$ cat config.mk
export PLATFORM = asap7
export DESIGN_NAME = encoder_8b10b_nlane
export DESIGN_NICKNAME = d
export VERILOG_FILES = /design/src/rtl/enc8b10b_pkg.sv /design/src/rtl/enc8b10b_lane.sv /design/src/rtl/encoder_8b10b_nlane.sv
export SDC_FILE = /design/constraint.sdc
export NUM_CORES = 1
export LEC_CHECK = 0
export BUFFER_PORTS_ARGS = -buffer_cell BUFx3_ASAP7_75t_R
export CORE_MARGIN = 1.2
export CORE_UTILIZATION = 35
export CORNER = WC
export DETAILED_ROUTE_END_ITERATION = 6
export GPL_ROUTABILITY_DRIVEN = 0
export PLACE_DENSITY = 0.68
export SLEW_MARGIN = 10
export SYNTH_ARGS = -nofsm -noshare
export SYNTH_HDL_FRONTEND = slang
export SYNTH_SLANG_ARGS = --single-unit
export TNS_END_PERCENT = 1
$ cat constraint.sdc
# times in ps, capacitances in fF
create_clock -name i_clk -period 730 [get_ports i_clk]
set_input_delay 146 -clock i_clk [delete_from_list [all_inputs] [get_ports i_clk]]
set_output_delay 146 -clock i_clk [all_outputs]
set_load 1 [all_outputs]
$ cat src/rtl/enc8b10b_pkg.sv
// Shared constants and helpers for the multi-lane 8B/10B encoder.
package enc8b10b_pkg;

    localparam int unsigned SYM_W = 10;

    localparam logic RD_NEG = 1'b0;
    localparam logic RD_POS = 1'b1;

    localparam logic [4:0] K28 = 5'd28;
    localparam logic [4:0] K23 = 5'd23;
    localparam logic [4:0] K27 = 5'd27;
    localparam logic [4:0] K29 = 5'd29;
    localparam logic [4:0] K30 = 5'd30;
    localparam logic [2:0] Y7  = 3'd7;

    // Legal control characters: K28.0-K28.7 plus K23/27/29/30.7
    function automatic logic is_legal_k(input logic [7:0] b);
        return (b[4:0] == K28) ||
               ((b[7:5] == Y7) && ((b[4:0] == K23) || (b[4:0] == K27) ||
                                   (b[4:0] == K29) || (b[4:0] == K30)));
    endfunction

    // Data x values that need the alternate Dx.A7 to avoid a run of five
    function automatic logic use_alt7(input logic [4:0] x, input logic rd);
        if (rd == RD_NEG)
            return (x == 5'd17) || (x == 5'd18) || (x == 5'd20);
        else
            return (x == 5'd11) || (x == 5'd13) || (x == 5'd14);
    endfunction

endpackage

$ cat src/rtl/enc8b10b_lane.sv
// Combinational single-lane 8B/10B encoder: 5b/6b then 3b/4b with RD threading.
module enc8b10b_lane
    import enc8b10b_pkg::*;
(
    input  logic [7:0]       byte_i,
    input  logic             k_i,
    input  logic             rd_i,
    output logic [SYM_W-1:0] sym_o,
    output logic             rd_o,
    output logic             kerr_o
);

    // RD- column of the 5b/6b table, written abcdei (a = MSB)
    function automatic logic [5:0] tbl6(input logic [4:0] x);
        case (x)
            5'd0:  return 6'b100111;  5'd1:  return 6'b011101;
            5'd2:  return 6'b101101;  5'd3:  return 6'b110001;
            5'd4:  return 6'b110101;  5'd5:  return 6'b101001;
            5'd6:  return 6'b011001;  5'd7:  return 6'b111000;
            5'd8:  return 6'b111001;  5'd9:  return 6'b100101;
            5'd10: return 6'b010101;  5'd11: return 6'b110100;
            5'd12: return 6'b001101;  5'd13: return 6'b101100;
            5'd14: return 6'b011100;  5'd15: return 6'b010111;
            5'd16: return 6'b011011;  5'd17: return 6'b100011;
            5'd18: return 6'b010011;  5'd19: return 6'b110010;
            5'd20: return 6'b001011;  5'd21: return 6'b101010;
            5'd22: return 6'b011010;  5'd23: return 6'b111010;
            5'd24: return 6'b110011;  5'd25: return 6'b100110;
            5'd26: return 6'b010110;  5'd27: return 6'b110110;
            5'd28: return 6'b001110;  5'd29: return 6'b101110;
            5'd30: return 6'b011110;  default: return 6'b101011;
        endcase
    endfunction

    // RD- column of the 3b/4b table, written fghj (f = MSB)
    function automatic logic [3:0] tbl4(input logic [2:0] y, input logic alt);
        case (y)
            3'd0: return 4'b1011;  3'd1: return 4'b1001;
            3'd2: return 4'b0101;  3'd3: return 4'b1100;
            3'd4: return 4'b1101;  3'd5: return 4'b1010;
            3'd6: return 4'b0110;  default: return alt ? 4'b0111 : 4'b1110;
        endcase
    endfunction

    logic [4:0] x;
    logic [2:0] y;
    logic       k_ok, k28, unb6, unb4, rd6, alt7;
    logic [5:0] c6, code6;
    logic [3:0] c4, code4;
    logic [9:0] code10;

    assign x = byte_i[4:0];
    assign y = byte_i[7:5];

    always_comb begin
        k_ok   = k_i && is_legal_k(byte_i);
        kerr_o = k_i && !k_ok;
        k28    = k_ok && (x == K28);

        c6    = k28 ? 6'b001111 : tbl6(x);
        unb6  = ($countones(c6) != 3);
        code6 = ((rd_i == RD_POS) && (unb6 || (x == 5'd7))) ? ~c6 : c6;
        rd6   = rd_i ^ unb6;

        alt7  = (y == Y7) && (k_ok || use_alt7(x, rd6));
        c4    = tbl4(y, alt7);
        unb4  = ($countones(c4) != 2);
        code4 = ((rd6 == RD_POS) && (unb4 || (y == 3'd3))) ? ~c4 : c4;
        // Balanced K28 tails are inverted when the 6b code left RD negative
        if (k28 && (rd6 == RD_NEG) &&
            ((y == 3'd1) || (y == 3'd2) || (y == 3'd5) || (y == 3'd6)))
            code4 = ~code4;
        rd_o = rd6 ^ unb4;

        code10 = {code6, code4};
        sym_o  = '0;
        for (int unsigned b = 0; b < SYM_W; b++)
            sym_o[b] = code10[SYM_W-1-b];
    end

endmodule

$ cat src/rtl/encoder_8b10b_nlane.sv
// Registered LANES-wide 8B/10B encoder with lane-to-lane RD chaining and valid/ready.
module encoder_8b10b_nlane
    import enc8b10b_pkg::*;
#(
    parameter int unsigned LANES = 4
)
(
    input  logic                  i_clk,
    input  logic                  i_rst,
    input  logic [8*LANES-1:0]    i_data,
    input  logic [LANES-1:0]      i_datak,
    input  logic                  i_valid,
    output logic                  o_ready,
    input  logic                  i_rd_load,
    input  logic                  i_rd_val,
    output logic [10*LANES-1:0]   o_data,
    output logic [LANES-1:0]      o_kerr,
    output logic                  o_valid,
    input  logic                  i_ready,
    output logic                  o_run_disp
);

    logic [SYM_W*LANES-1:0] data_d, data_q, enc_data;
    logic [LANES-1:0]       kerr_d, kerr_q, enc_kerr;
    logic                   valid_d, valid_q, rd_d, rd_q;
    logic [LANES:0]         rd_chain;
    logic                   accept;

    assign o_ready     = !valid_q || i_ready;
    assign accept      = i_valid && o_ready;
    assign rd_chain[0] = i_rd_load ? i_rd_val : rd_q;

    for (genvar g = 0; g < LANES; g++) begin : g_lane
        enc8b10b_lane u_lane (
            .byte_i (i_data[8*g +: 8]),
            .k_i    (i_datak[g]),
            .rd_i   (rd_chain[g]),
            .sym_o  (enc_data[SYM_W*g +: SYM_W]),
            .rd_o   (rd_chain[g+1]),
            .kerr_o (enc_kerr[g])
        );
    end

    // Without an accepted beat the stored RD only moves on an explicit load
    always_comb begin
        valid_d = valid_q;
        data_d  = data_q;
        kerr_d  = kerr_q;
        rd_d    = rd_chain[0];
        if (accept) begin
            valid_d = 1'b1;
            data_d  = enc_data;
            kerr_d  = enc_kerr;
            rd_d    = rd_chain[LANES];
        end else if (i_ready) begin
            valid_d = 1'b0;
        end
    end

    always_ff @(posedge i_clk or posedge i_rst) begin
        if (i_rst) begin
            valid_q <= 1'b0;
            data_q  <= '0;
            kerr_q  <= '0;
            rd_q    <= RD_NEG;
        end else begin
            valid_q <= valid_d;
            data_q  <= data_d;
            kerr_q  <= kerr_d;
            rd_q    <= rd_d;
        end
    end

    assign o_valid    = valid_q;
    assign o_data     = data_q;
    assign o_kerr     = kerr_q;
    assign o_run_disp = rd_q;

endmodule
==> results.md, run 1 <==
| Metric | This run | Unit |
|---|---|---|
| Slew HR | 40.0 | % |
| Top cell types by occurrence after synthesis | INVx1_ASAP7_75t_R (87), AO21x1_ASAP7_75t_R (84), BUFx2_ASAP7_75t_R (60) | - |
| Global-route wire length before repair | 2920 | µm |
| Fraction of the yosys area taken by sequential cells | 21.3 | % |
| Internal Power | 191 | µW |
| Clock Skew | 5.45 | ps |
| Biggest fanout along the worst timing path | 6 | - |
| Fin. max-slew vios | 0 | - |
| Type of the setup path with the least slack | input pin to flop | - |
| Remaining DRCs | 0 | - |
| DRT Wirelength | 1800 | µm |
| Setup_tns | 0 | ps |
| Area of the core | 230 | µm² |
| Cts bufs inserted | 5 | - |
| Count of TritonRoute iterations in the first routing pass | 4 | - |
| Storage cell area | 17.4 | µm² |
| Power dissipated by switching net loads | 106 | µW |
| Chip Width | 17.7 | µm |
| Worst VDD drop | 0.000926 | V |
| Layout-stage area growth over the synthesis result | 15.8 | % |
| Arr. time, crit path | 724 | ps |
| Count of clock tree sinks | 46 | - |
| Unrepaired setup endpoints after global routing | no | - |
| Number of nets with antenna violations after routing | 0 | - |
| Final hold violation count | 0 | - |
| Final setup violation count | 0 | - |
| Final cell utilization of the core | 41.2 | % |
| Proportion of power drawn by the clock network | 10.6 | % |
| Count of state elements after synthesis | 46 | - |
| Detailed Route Iter0 Violations | 202 | - |
| Number of levels in the clock H-tree | 2 | - |
| Height of the die | 17.7 | µm |
| Maximum number of pins on one net before global-route repair | 36 | - |
| Leftover overflow at the end of global routing | 0 | - |
| Multi-input logic area | 55.7 | µm² |
| Nature of the critical path endpoint | flop | - |
| Highest clock rate | 1550 | MHz |
| Most frequently used flop master after synthesis | DFFASRHQNx1_ASAP7_75t_R | - |
| Static leakage | 0.943 | µW |
| Most frequent cell after synthesis | INVx1_ASAP7_75t_R | - |
| Part of the cycle the worst path needs | 88.2 | % |
| Fraction of registers with async set or reset after synthesis | 100 | % |
| Max Buffers Root-to-Sink | 2 | - |
| Pwr per Cell Area | 3140 | mW/mm² |
| Ant diodes | 0 | - |
| Clock latency at the later pin of the worst-skew pair | 86 | ps |
| Net count reported at finish | 886 | - |
| Final critical path time including I/O delays and setup | 644 | ps |
| Post-synthesis cell type with the largest combined area | DFFASRHQNx1_ASAP7_75t_R | - |
| Number of I/O pins | 89 | - |
| Count of port buffers added during placement | 88 | - |
| CP startpoint kind | input pin | - |
| Portion of total power attributed to sequential cells | 27.3 | % |
| Final HPWL DP | 1430 | µm |
| Synth warn | 1 | - |
| Area enclosed by the die boundary | 313 | µm² |
| Wire length per cell | 1.88 | µm |
| Post-synthesis instance area | 82.0 | µm² |
| Number of buffers inserted to repair setup after CTS | 0 | - |
| Number of instances in the synthesized netlist | 712 | - |
| GRT Util Overall | 6.83 | % |
| Top cells by area in the synthesized netlist | DFFASRHQNx1_ASAP7_75t_R (21%), AO21x1_ASAP7_75t_R (9.0%), OA21x2_ASAP7_75t_R (7.2%) | - |
| Worst EP required | 810 | ps |
| Synth Area per Inst | 0.115 | µm² |
| Number of cell rows | 56 | - |
| Starting density of the core | 35.6 | % |
| Total via count after detailed routing | 6642 | - |
| Comb pwr share | 62.1 | % |
| Share of post-route cells with drive strength above 1 | 41.7 | % |
| Fill cell count | 1240 | - |
| Via count of the first global-routing pass | 5946 | - |
| Average via count per standard cell | 6.94 | - |
| Sw frac | 35.6 | % |
| CTS-repair resized insts | 0 | - |
| Worst-Margin Slew | 192 | ps |
| Clock tree from TritonCTS | built | - |
| Number of distinct library cells after synthesis | 44 | - |
| Total of max-cap violations | 0 | - |
| Clk pin slew, worst setup/hold paths | 41 | ps |
| Status | finished, final reports clean | - |
| Worst min path class | flop to flop | - |
| Quantity of hold-fixing buffers added after cts | 0 | - |
| Post-synth top area share | 21.3 | % |
| Library cell used as clock root buffer | BUFx4_ASAP7_75t_R | - |
[cell usage in the layout (no fill, tap or decap), types with 3 or more instances in the layout]
cell type and n:
OR3x1_ASAP7_75t_R 34, OA211x2_ASAP7_75t_R 23, AO21x1_ASAP7_75t_R 84, OAI21x1_ASAP7_75t_R 18
AND5x1_ASAP7_75t_R 3, AND4x1_ASAP7_75t_R 6, AOI21x1_ASAP7_75t_R 15, AND2x2_ASAP7_75t_R 30
OR5x1_ASAP7_75t_R 3, NOR2x1_ASAP7_75t_R 29, AND3x1_ASAP7_75t_R 35, OR2x2_ASAP7_75t_R 7
AO221x1_ASAP7_75t_R 13, NAND2x1_ASAP7_75t_R 36, OA21x2_ASAP7_75t_R 58, AOI211x1_ASAP7_75t_R 5
AO32x1_ASAP7_75t_R 3, OA222x2_ASAP7_75t_R 3, OR4x1_ASAP7_75t_R 18, XOR2x2_ASAP7_75t_R 22
XNOR2x2_ASAP7_75t_R 34, TIEHIx1_ASAP7_75t_R 46, BUFx4_ASAP7_75t_R 5, INVx1_ASAP7_75t_R 86
NAND3x1_ASAP7_75t_R 3, AO22x1_ASAP7_75t_R 4, MAJx2_ASAP7_75t_R 10, DFFASRHQNx1_ASAP7_75t_R 46
BUFx3_ASAP7_75t_R 89, BUFx2_ASAP7_75t_R 55
[power by group through the flow]
stage / Sequential, µW / Clock [µW] / Combinational (µW)
2_1_floorplan: 82.7 / 0 / 142
3_3_place_gp: 83.1 / 0 / 185
3_5_place_dp: 83.3 / 0 / 186
4_1_cts: 81.5 / 32.5 / 187
5_1_grt: 82.2 / 34.5 / 195
6_report: 81.4 / 31.6 / 185
[per-stage QoR]
step,hold WS [ps],area [µm²],total power [µW],std cells,setup WS [ps]
6_report,82.8,95.0,298,957,86.1
5_1_grt,82.2,95.0,312,957,78.9
4_1_cts,82.8,95.0,301,957,87.6
3_5_place_dp,83.4,94.2,270,949,-7.38
3_3_place_gp,82.6,94.2,269,949,-3.14
2_1_floorplan,79.0,84.3,225,757,-33.5
[logic make-up (layout without fill, tap and decap cells)]
family	count (synthesis)	count (layout)	share of synthesized area [%]
AOI/OAI and AO/OA	234	234	31.1
xor gates and xnor gates	57	57	11.2
DFF	46	46	21.3
buffers and inverters	152	240	10.8
other	1	46	0.0534
adders and majority gates	10	10	1.60
and+or+nand+nor	212	212	24.0
[per-layer routing]
metal	vias to the layer above	wire [µm]	part of all wire, %	track usage (%)
M3	304	875	49	13.5
M1	2675	-	-	-
M2	3615	736	41	16.3
M7	-	0	0	0
M6	0	0	0	0
M5	0	53	2.9	1.65
M4	48	136	7.5	1.74
[sequential cells by signal, indices dropped and copies added, names as in the netlist]
| signal | cells |
|---|---|
| o_run_disp | 1 |
| o_valid | 1 |
| o_data | 40 |
| o_kerr | 4 |
[worst max-delay path: stages]
cell,delay (ps)
BUFx3_ASAP7_75t_R,20
BUFx2_ASAP7_75t_R,38
INVx1_ASAP7_75t_R,22
OA21x2_ASAP7_75t_R,37
OR4x2_ASAP7_75t_R,72
BUFx2_ASAP7_75t_R,43
XNOR2x2_ASAP7_75t_R,51
AO31x2_ASAP7_75t_R,51
NAND2x2_ASAP7_75t_R,25
AND4x2_ASAP7_75t_R,37
OR3x1_ASAP7_75t_R,49
OR5x1_ASAP7_75t_R,71
OA211x2_ASAP7_75t_R,58
[final cells by class]
type / count / area share (%)
clock buffer: 6 / 0.614
clock inverter: 2 / 0.169
inverter: 87 / 4.02
multi-input combinational: 513 / 58.6
sequential: 46 / 18.4
tap: 112 / 3.44
tie: 46 / 2.12
timing repair buffer: 145 / 12.7
[path summary, 6_finish.rpt]
check | from | end | slack, ps | cells after the start
worst max-delay path | i_data[2] | o_data[36] | 86 | 13
worst min-delay path | o_kerr[3] | o_kerr[3] | 83 | 1
worst max register to register | o_run_disp | o_data[23] | 116 | 10
worst min register to register | o_kerr[3] | o_kerr[3] | 83 | 1
max in group asynchronous | i_rst | o_data[38] | 469 | 3
min in group asynchronous | i_rst | o_data[19] | 84 | 2
Note: power is estimated with default switching activity, not from simulation.
==> run 2: changes to the inputs <==
Settings changed: CORE_MARGIN 1.2 to default, PLACE_DENSITY 0.68 to 0.66.
Clock period 730 ps to 600 ps, I/O delays scaled along.
==> run 2 against run 1 <==
  * The run now ends with setup timing unresolved
  * Largest power group unchanged
  * Power up 25%
  * Hold slack got worse by 27 ps
  * Sequential power up 22%
  * Cell area increased by 5.8%
  * First-iteration DRC count is 19% lower
  * Cell count up 6.6%
  * Worst setup slack worse by 93 ps
  * Register-to-register slack lost 120 ps
==> results.md, run 2 (synthesis gave the netlist of run 1 again) <==
| Metric | This run | Unit | vs previous |
|---|---|---|---|
| Number of buffers inserted to repair setup after CTS | 0 | - | unchanged |
| Number of nets with antenna violations after routing | 0 | - | unchanged |
| Max Buffers Root-to-Sink | 2 | - | unchanged |
| Type of the setup path with the least slack | input pin to flop | - |  |
| Wire length per cell | 1.74 | µm | -7.5% |
| Biggest fanout along the worst timing path | 4 | - | -2 |
| Height of the die | 17.3 | µm | -2.3% |
| M4 routing resource usage after global routing | 1.50 | % | -0.24 points |
| Area of the core | 230 | µm² | unchanged |
| GR Util M3 | 13.9 | % | +0.42 points |
| Layout-stage area growth over the synthesis result | 22.6 | % |  |
| Number of cell rows | 56 | - | unchanged |
| GRT Util Overall | 7.12 | % | +0.29 points |
| GRT busiest layer | M2 | - |  |
| End of the worst register-to-register path | o_data[36] | - |  |
| Count of TritonRoute iterations in the first routing pass | 4 | - | unchanged |
| Final critical path time including I/O delays and setup | 607 | ps |  |
| Share of post-route cells with drive strength above 1 | 45.9 | % | +4.3 points |
| Total chip power | 374 | µW | +25% |
| Chip Width | 17.3 | µm | -2.3% |
| Number of I/O pins | 89 | - | unchanged |
| Remaining DRCs | 0 | - | unchanged |
| Worst-Margin Slew | 174 | ps | -18.4 ps |
| Part of the cycle the worst path needs | 101 | % |  |
| Nature of the critical path endpoint | flop | - |  |
| Status | complete, but fails checks | - |  |
| Static leakage | 1.03 | µW | +9.7% |
| CP startpoint kind | input pin | - |  |
| Number of levels in the clock H-tree | 2 | - | unchanged |
| Worst VDD drop | 0.00125 | V | +35% |
| Final non-filler cell total | 1020 | - | +6.6% |
| Fill cell count | 1245 | - | +0.40% |
| Flip-flop count of the largest register after layout | 40 | - | unchanged |
| Setup crit start | i_data[3] | - |  |
| Number of instances in the placed design | 1012 | - | +6.6% |
| Most frequent standard cell in the layout excluding fill and tap cells | BUFx2_ASAP7_75t_R | - |  |
| Global-route wire length before repair | 2870 | µm | -1.6% |
| Final hold violation count | 0 | - | unchanged |
| Cts bufs inserted | 5 | - | unchanged |
| Quantity of hold-fixing buffers added after cts | 0 | - | unchanged |
| Leftover overflow at the end of global routing | 0 | - | unchanged |
| Final setup violation count | 2 | - | +2 |
| Count of port buffers added during placement | 88 | - | unchanged |
| Flop2flop setup slack | -2 | ps | -117 ps |
| Worst-case setup margin in the final layout | -7.10 | ps | -93.2 ps |
| Clk pin slew, worst setup/hold paths | 37 | ps | -4 ps |
| Leading cell types in the layout, fill and taps excluded | BUFx2_ASAP7_75t_R (103), BUFx3_ASAP7_75t_R (97), INVx1_ASAP7_75t_R (86), AO21x1_ASAP7_75t_R (82), OA21x2_ASAP7_75t_R (58) | - |  |
| Clock Skew | 4.42 | ps | -1.02 ps |
| Worst min path class | input pin to asynchronous set/reset pin | - |  |
| Pwr per Cell Area | 3720 | mW/mm² | +19% |
| Maximum number of pins on one net before global-route repair | 48 | - | +33% |
| Final HPWL DP | 1440 | µm | +0.66% |
| Detailed Route Iter0 Violations | 164 | - | -19% |
| Library cell used as clock root buffer | BUFx4_ASAP7_75t_R | - |  |
| Ant diodes | 0 | - | unchanged |
| Final cell utilization of the core | 43.6 | % | +2.4 points |
| M2 capacity usage during global routing | 17.0 | % | +0.70 points |
| Net count reported at finish | 949 | - | +7.1% |
| Arr. time, crit path | 685 | ps | -39 ps |
| Unrepaired setup endpoints after global routing | yes | - |  |
| Count of clock tree sinks | 46 | - | unchanged |
| Total via count after detailed routing | 6817 | - | +2.6% |
| Worst EP required | 677 | ps | -133 ps |
| Startpoint of the most critical register-to-register path | o_run_disp | - |  |
| Slew HR | 45.8 | % | +5.8 points |
| Area enclosed by the die boundary | 299 | µm² | -4.5% |
| Fin. max-slew vios | 0 | - | unchanged |
| Clock tree from TritonCTS | built | - |  |
| Violated checks | setup timing | - |  |
| Average via count per standard cell | 6.68 | - | -3.7% |
| Total of max-cap violations | 0 | - | unchanged |
| Highest clock rate | 1650 | MHz |  |
| DRT Wirelength | 1780 | µm | -1.4% |
| Clock latency at the later pin of the worst-skew pair | 84 | ps | -2 ps |
| Starting density of the core | 35.6 | % | unchanged |
| Via count of the first global-routing pass | 6075 | - | +2.2% |
| Number of cells traversed by the worst register-to-register path | 10 | - | unchanged |
## run 2: cell count changes in the layout (fill, tap and decap cells not counted)
cell / before / now
BUFx3_ASAP7_75t_R: 89 / 97
AO21x1_ASAP7_75t_R: 84 / 82
INVx4_ASAP7_75t_R: 1 / 0
BUFx12f_ASAP7_75t_R: 0 / 2
BUFx2_ASAP7_75t_R: 55 / 103
AO21x2_ASAP7_75t_R: 0 / 2
BUFx4f_ASAP7_75t_R: 0 / 1
BUFx6f_ASAP7_75t_R: 2 / 7
## run 2: worst max path at each step
stage                       endpoint  slack, ps  cells past startpoint
after floorplan           o_data[36]       -138                     12
after global placement    o_data[29]       -111                     13
after detailed placement  o_data[29]       -115                     13
after CTS                 o_data[36]        -10                     10
after global routing      o_data[36]        -17                     10
final                     o_data[36]         -7                     11
## run 2: cell type report
| cell class | count | area [µm²] | area share, % |
|---|---|---|---|
| Multi-Input combinational cell | 513 | 55.7 | 55.4 |
| Timing Repair Buffer | 208 | 17.5 | 17.4 |
| Sequential cell | 46 | 17.4 | 17.4 |
| Inverter | 87 | 3.82 | 3.80 |
| Tap cell | 112 | 3.27 | 3.25 |
| Tie cell | 46 | 2.01 | 2.00 |
| Clock buffer | 7 | 0.656 | 0.653 |
| Clock inverter | 1 | 0.0729 | 0.0726 |
## run 2: worst max-delay path: stages
cell                 delay (ps)
BUFx12f_ASAP7_75t_R          20
OA211x2_ASAP7_75t_R          54
OA21x2_ASAP7_75t_R           37
OR4x2_ASAP7_75t_R            71
XOR2x2_ASAP7_75t_R           53
OR4x2_ASAP7_75t_R            81
AND2x4_ASAP7_75t_R           38
AND4x2_ASAP7_75t_R           31
OR3x1_ASAP7_75t_R            50
OR5x1_ASAP7_75t_R            72
OA211x2_ASAP7_75t_R          55
## run 2: per-stage QoR
step | setup TNS, ps | hold WS (ps) | worst slack, ps | area, µm²
2_1_floorplan | -2090 | 79.0 | -138 | 84.3
3_5_place_dp | -2399 | 83.1 | -115 | 99.2
3_3_place_gp | -2349 | 82.7 | -111 | 99.2
4_1_cts | -24.7 | 55.3 | -10.2 | 100
5_1_grt | -104 | 53.7 | -16.7 | 100
6_report | -11.2 | 55.7 | -7.10 | 100
## run 2: layer usage
layer / routed length, µm / share of wire (%) / vias up
M1: - / - / 2801
M2: 716 / 40 / 3622
M3: 860 / 48 / 333
M4: 135 / 7.6 / 61
M5: 64 / 3.6 / 0
M6: 0 / 0 / 0
M7: 0 / 0 / -
## run 2: repair_timing
item | 4_1_cts | 5_1_grt
resized for setup | 14 | 0
pin swaps | 12 | 8
endpoints found under the setup margin | 18 | 16
cloned | 0 | 0
## run 2: power breakdown
group	leakage, µW	switching [µW]	total (µW)	internal, µW
clock network	0.0112	22.6	37.5	14.9
registers	0.118	6.12	99.1	92.9
logic	0.905	101	238	136
==> run 3: changes to the inputs <==
Settings changed: ABC_AREA from default to 1, PLACE_DENSITY 0.66 to default.
==> run 3 against run 2 <==
  * The flow still finishes with violations (setup timing)
  * Clock-buffer cell count stayed put
  * Cell area is 6.7% higher
  * Global-route usage is 0.14 points lower
  * Core utilization is 4.6 points higher
  * First-iteration DRC count is 57% lower
  * Clock skew is 0.19 ps higher
  * Synthesized area is 4.0% lower
  * Register-to-register slack worse by 27 ps
  * Clock power is 3% higher
  * Sequential share of layout area is 1.1 points lower
  * Non-clock buffer count is 73 higher
  * Flip-flop and latch count stayed put
  * Critical endpoint is now o_data[26]
==> results.md, run 3 <==
| Metric | This run | Unit | vs previous |
|---|---|---|---|
| End of the worst register-to-register path | o_data[26] | - |  |
| Synth Area per Inst | 0.114 | µm² | -1.3% |
| Longest individual stage delay on the worst path | 56 | ps | -25 ps |
| Type of the setup path with the least slack | input pin to flop | - |  |
| Final hold violation count | 0 | - | unchanged |
| Height of the die | 17.0 | µm | -1.8% |
| Biggest fanout along the worst timing path | 5 | - | +1 |
| Count of state elements after synthesis | 46 | - | unchanged |
| GRT busiest layer | M2 | - |  |
| Proportion of power drawn by the clock network | 8.0 | % | -2.0 points |
| Cts bufs inserted | 5 | - | unchanged |
| Clk pin slew, worst setup/hold paths | 44 | ps | +7 ps |
| Area enclosed by the die boundary | 289 | µm² | -3.5% |
| Worst min path class | input pin to flop | - |  |
| Ant diodes | 0 | - | unchanged |
| Total via count after detailed routing | 6493 | - | -4.8% |
| Detailed-routed wire length on M3 | 763 | µm | -11% |
| Startpoint of the most critical register-to-register path | o_run_disp | - |  |
| Slew HR | 26.5 | % | -19 points |
| Final HPWL DP | 1340 | µm | -7.1% |
| Part of the cycle the worst path needs | 126 | % | +25 points |
| Library cell used as clock root buffer | BUFx4_ASAP7_75t_R | - |  |
| Number of nets with antenna violations after routing | 0 | - | unchanged |
| Leading cell types in the layout, fill and taps excluded | BUFx2_ASAP7_75t_R (147), BUFx3_ASAP7_75t_R (114), INVx1_ASAP7_75t_R (107), NOR2x1_ASAP7_75t_R (91), AO21x1_ASAP7_75t_R (70) | - |  |
| Top cells by area in the synthesized netlist | DFFASRHQNx1_ASAP7_75t_R (22%), NOR2x1_ASAP7_75t_R (11%), AO21x1_ASAP7_75t_R (8.1%) | - |  |
| Count of clock tree sinks | 46 | - | unchanged |
| Global-route wire length before repair | 2690 | µm | -6.5% |
| Worst setup endpoint | o_data[26] | - |  |
| Fin. max-slew vios | 0 | - | unchanged |
| Synth warn | 1 | - | unchanged |
| Area of the core | 222 | µm² | -3.5% |
| Arr. time, crit path | 808 | ps | +124 ps |
| DRT Wirelength | 1610 | µm | -9.2% |
| Violated checks | setup timing | - |  |
| Final cell utilization of the core | 48.3 | % | +4.6 points |
| Ordered cell list for the critical path | BUFx12f, BUFx12f, MAJx2, BUFx3, AOI21x1, AOI21x1, AOI21x1, NOR2x1, NAND3x1, AOI21x1, OAI21x1, AOI21x1, OAI21x1, AOI21x1, NOR2x1, AOI21x1, AND2x2, OR3x1, NAND2x1, XNOR2x2, OAI21x1 | - |  |
| Highest clock rate | 1330 | MHz | -20% |
| Share of post-route cells with drive strength above 1 | 43.9 | % | -2.0 points |
| Cell area after layout | 107 | µm² | +6.7% |
| M4 routing resource usage after global routing | 1.94 | % | +0.44 points |
| Post-detailed-placement cell area | 103 | µm² | +3.8% |
| GR Util M3 | 13.9 | % | -0.072 points |
| Number of instances in the synthesized netlist | 693 | - | -2.7% |
| Number of instances in the placed design | 1079 | - | +6.6% |
| Most frequent CP cell | AOI21x1_ASAP7_75t_R | - |  |
| Number of distinct library cells after synthesis | 37 | - | -16% |
| Routed M4 length | 122 | µm | -9.6% |
| Nature of the critical path endpoint | flop | - |  |
| Detailed Route Iter0 Violations | 70 | - | -57% |
| Most frequent cell after synthesis | INVx1_ASAP7_75t_R | - |  |
| Power dissipated by switching net loads | 183 | µW | +41% |
| Final setup violation count | 25 | - | +23 |
| CP startpoint kind | input pin | - |  |
| Worst VDD drop | 0.00162 | V | +30% |
| Static leakage | 1.16 | µW | +12% |
| Wire length per cell | 1.46 | µm | -16% |
| Maximum number of pins on one net before global-route repair | 33 | - | -31% |
| Number of I/O pins | 89 | - | unchanged |
| Flop2flop setup slack | -29 | ps | -27 ps |
| Status | complete, but fails checks | - |  |
| Starting density of the core | 35.4 | % | -0.16 points |
| Pwr per Cell Area | 4510 | mW/mm² | +21% |
| Clock Skew | 4.61 | ps | +0.186 ps |
| Count of port buffers added during placement | 88 | - | unchanged |
| Post-synthesis cell type with the largest combined area | DFFASRHQNx1_ASAP7_75t_R | - |  |
| Most frequent standard cell in the layout excluding fill and tap cells | BUFx2_ASAP7_75t_R | - |  |
| M2 Routed Length | 672 | µm | -6.1% |
| Most frequently used flop master after synthesis | DFFASRHQNx1_ASAP7_75t_R | - |  |
| Final non-filler cell total | 1106 | - | +8.4% |
| Worst EP required | 654 | ps | -24 ps |
| Flip-flop count of the largest register after layout | 40 | - | unchanged |
| Fraction of registers with async set or reset after synthesis | 100 | % | unchanged |
| Unrepaired setup endpoints after global routing | yes | - |  |
| Clock tree from TritonCTS | built | - |  |
| Via count of the first global-routing pass | 6196 | - | +2.0% |
| Worst-Margin Slew | 235 | ps | +61.8 ps |
| Comb pwr share | 67.1 | % | +3.6 points |
| Clock latency at the later pin of the worst-skew pair | 84 | ps | about the same |
| Fraction of the yosys area taken by sequential cells | 22.2 | % | +0.88 points |
| Post-synth top area share | 22.2 | % | +0.88 points |
| Total of max-cap violations | 0 | - | unchanged |
| Worst-case setup margin in the final layout | -155 | ps | -147 ps |
| Number of cell rows | 55 | - | -1.8% |
| Max Buffers Root-to-Sink | 2 | - | unchanged |
| Remaining DRCs | 0 | - | unchanged |
| Count of TritonRoute iterations in the first routing pass | 3 | - | -1 |
| Chip Width | 17.0 | µm | -1.8% |
| Post-synthesis instance area | 78.7 | µm² | -4.0% |
| Internal Power | 300 | µW | +23% |
| Sw frac | 37.8 | % | +3.1 points |
| Leftover overflow at the end of global routing | 0 | - | unchanged |
| Average via count per standard cell | 5.87 | - | -12% |
| M2 capacity usage during global routing | 16.4 | % | -0.61 points |
| Number of cells traversed by the worst register-to-register path | 14 | - | +4 |
| Number of levels in the clock H-tree | 2 | - | unchanged |
| Setup crit start | i_data[2] | - |  |
| Layout-stage area growth over the synthesis result | 36.2 | % |  |
| GRT Util Overall | 6.97 | % | -0.14 points |
| Final critical path time including I/O delays and setup | 755 | ps | +147 ps |
| Critical path's slowest cell | XNOR2x2_ASAP7_75t_R | - |  |
| Net count reported at finish | 1037 | - | +9.3% |
| Top cell types by occurrence after synthesis | INVx1_ASAP7_75t_R (112), NOR2x1_ASAP7_75t_R (98), AO21x1_ASAP7_75t_R (73) | - |  |
| Portion of total power attributed to sequential cells | 24.9 | % | -1.6 points |
| Quantity of hold-fixing buffers added after cts | 0 | - | unchanged |
run 3: cell count changes after synthesis, sizes merged, moves of 17 or more:
cell / previous run / this run
BUF: 65 / 31
OR3: 34 / 14
OAI21: 18 / 45
NOR2: 29 / 102
OA21: 58 / 17
OR4: 20 / 0
INV: 87 / 117
AOI21: 15 / 42
OA211: 23 / 6
run 3: worst min path at each step:
stage,from,to,slack [ps],depth (start not counted)
after CTS,i_datak[2],o_kerr[2],58,3
after global placement,o_kerr[0],o_kerr[0],82,1
final,i_datak[2],o_kerr[2],61,3
after global routing,i_datak[2],o_kerr[2],58,3
after detailed placement,o_kerr[0],o_kerr[0],84,1
after floorplan,o_data[37],o_data[37],79,1
run 3: worst max-delay path, delay by kind of cell:
family | cells | cell delay [ps]
XOR/XNOR | 1 | 56
buffers and inverters | 3 | 80
AO/OA/AOI/OAI | 10 | 294
AND/OR/NAND/NOR | 6 | 212
adder cells (fa/ha/maj) | 1 | 43
run 3: cell type report:
cell class / instances / area (µm²)
clock inverter: 1 / 0.0729
tie: 46 / 2.01
multi-input combinational: 498 / 54.2
timing repair buffer: 281 / 24.3
clock buffer: 7 / 0.656
tap: 110 / 3.21
sequential: 46 / 17.4
inverter: 117 / 5.34
fill: 1263 / 115
run 3: routing by layer:
layer	up-vias	share of wire (%)
M1	2775	-
M7	-	0
M2	3440	42
M4	51	7.6
M6	0	0
M5	0	3.2
M3	227	47
run 3: cells by family after synthesis:
| group | synth area share, % |
|---|---|
| simple gates | 25.9 |
| compound gates | 27.5 |
| buf+inv | 9.87 |
| xor+xnor | 13.5 |
| flops | 22.2 |
| fa+ha+maj | 1.00 |
| other cells | 0.0556 |
run 3: metrics by stage:
step | power [µW] | hold slack [ps] | setup slack, ps | setup TNS (ps)
after floorplan | 346 | 79.1 | -258 | -5743
after global placement | 437 | 81.9 | -261 | -6581
after detailed placement | 438 | 84.3 | -270 | -6843
after CTS | 487 | 58.0 | -150 | -2184
after global routing | 507 | 57.8 | -175 | -2791
final | 484 | 61.4 | -155 | -2278
run 3: power by group through the flow:
stage                     registers (µW)  logic [µW]  clock network, µW
after floorplan                      119         227                  0
after global placement               122         315                  0
after detailed placement             122         316                  0
after CTS                            121         326               40.3
after global routing                 123         342               42.0
final                                121         324               38.6
run 3: repair_timing:
action,CTS,global route
resized for setup,51,6
endpoints found under the setup margin,29,28
setup buffers,16,3
hold endpoints to repair,0,0
pin swaps,42,27
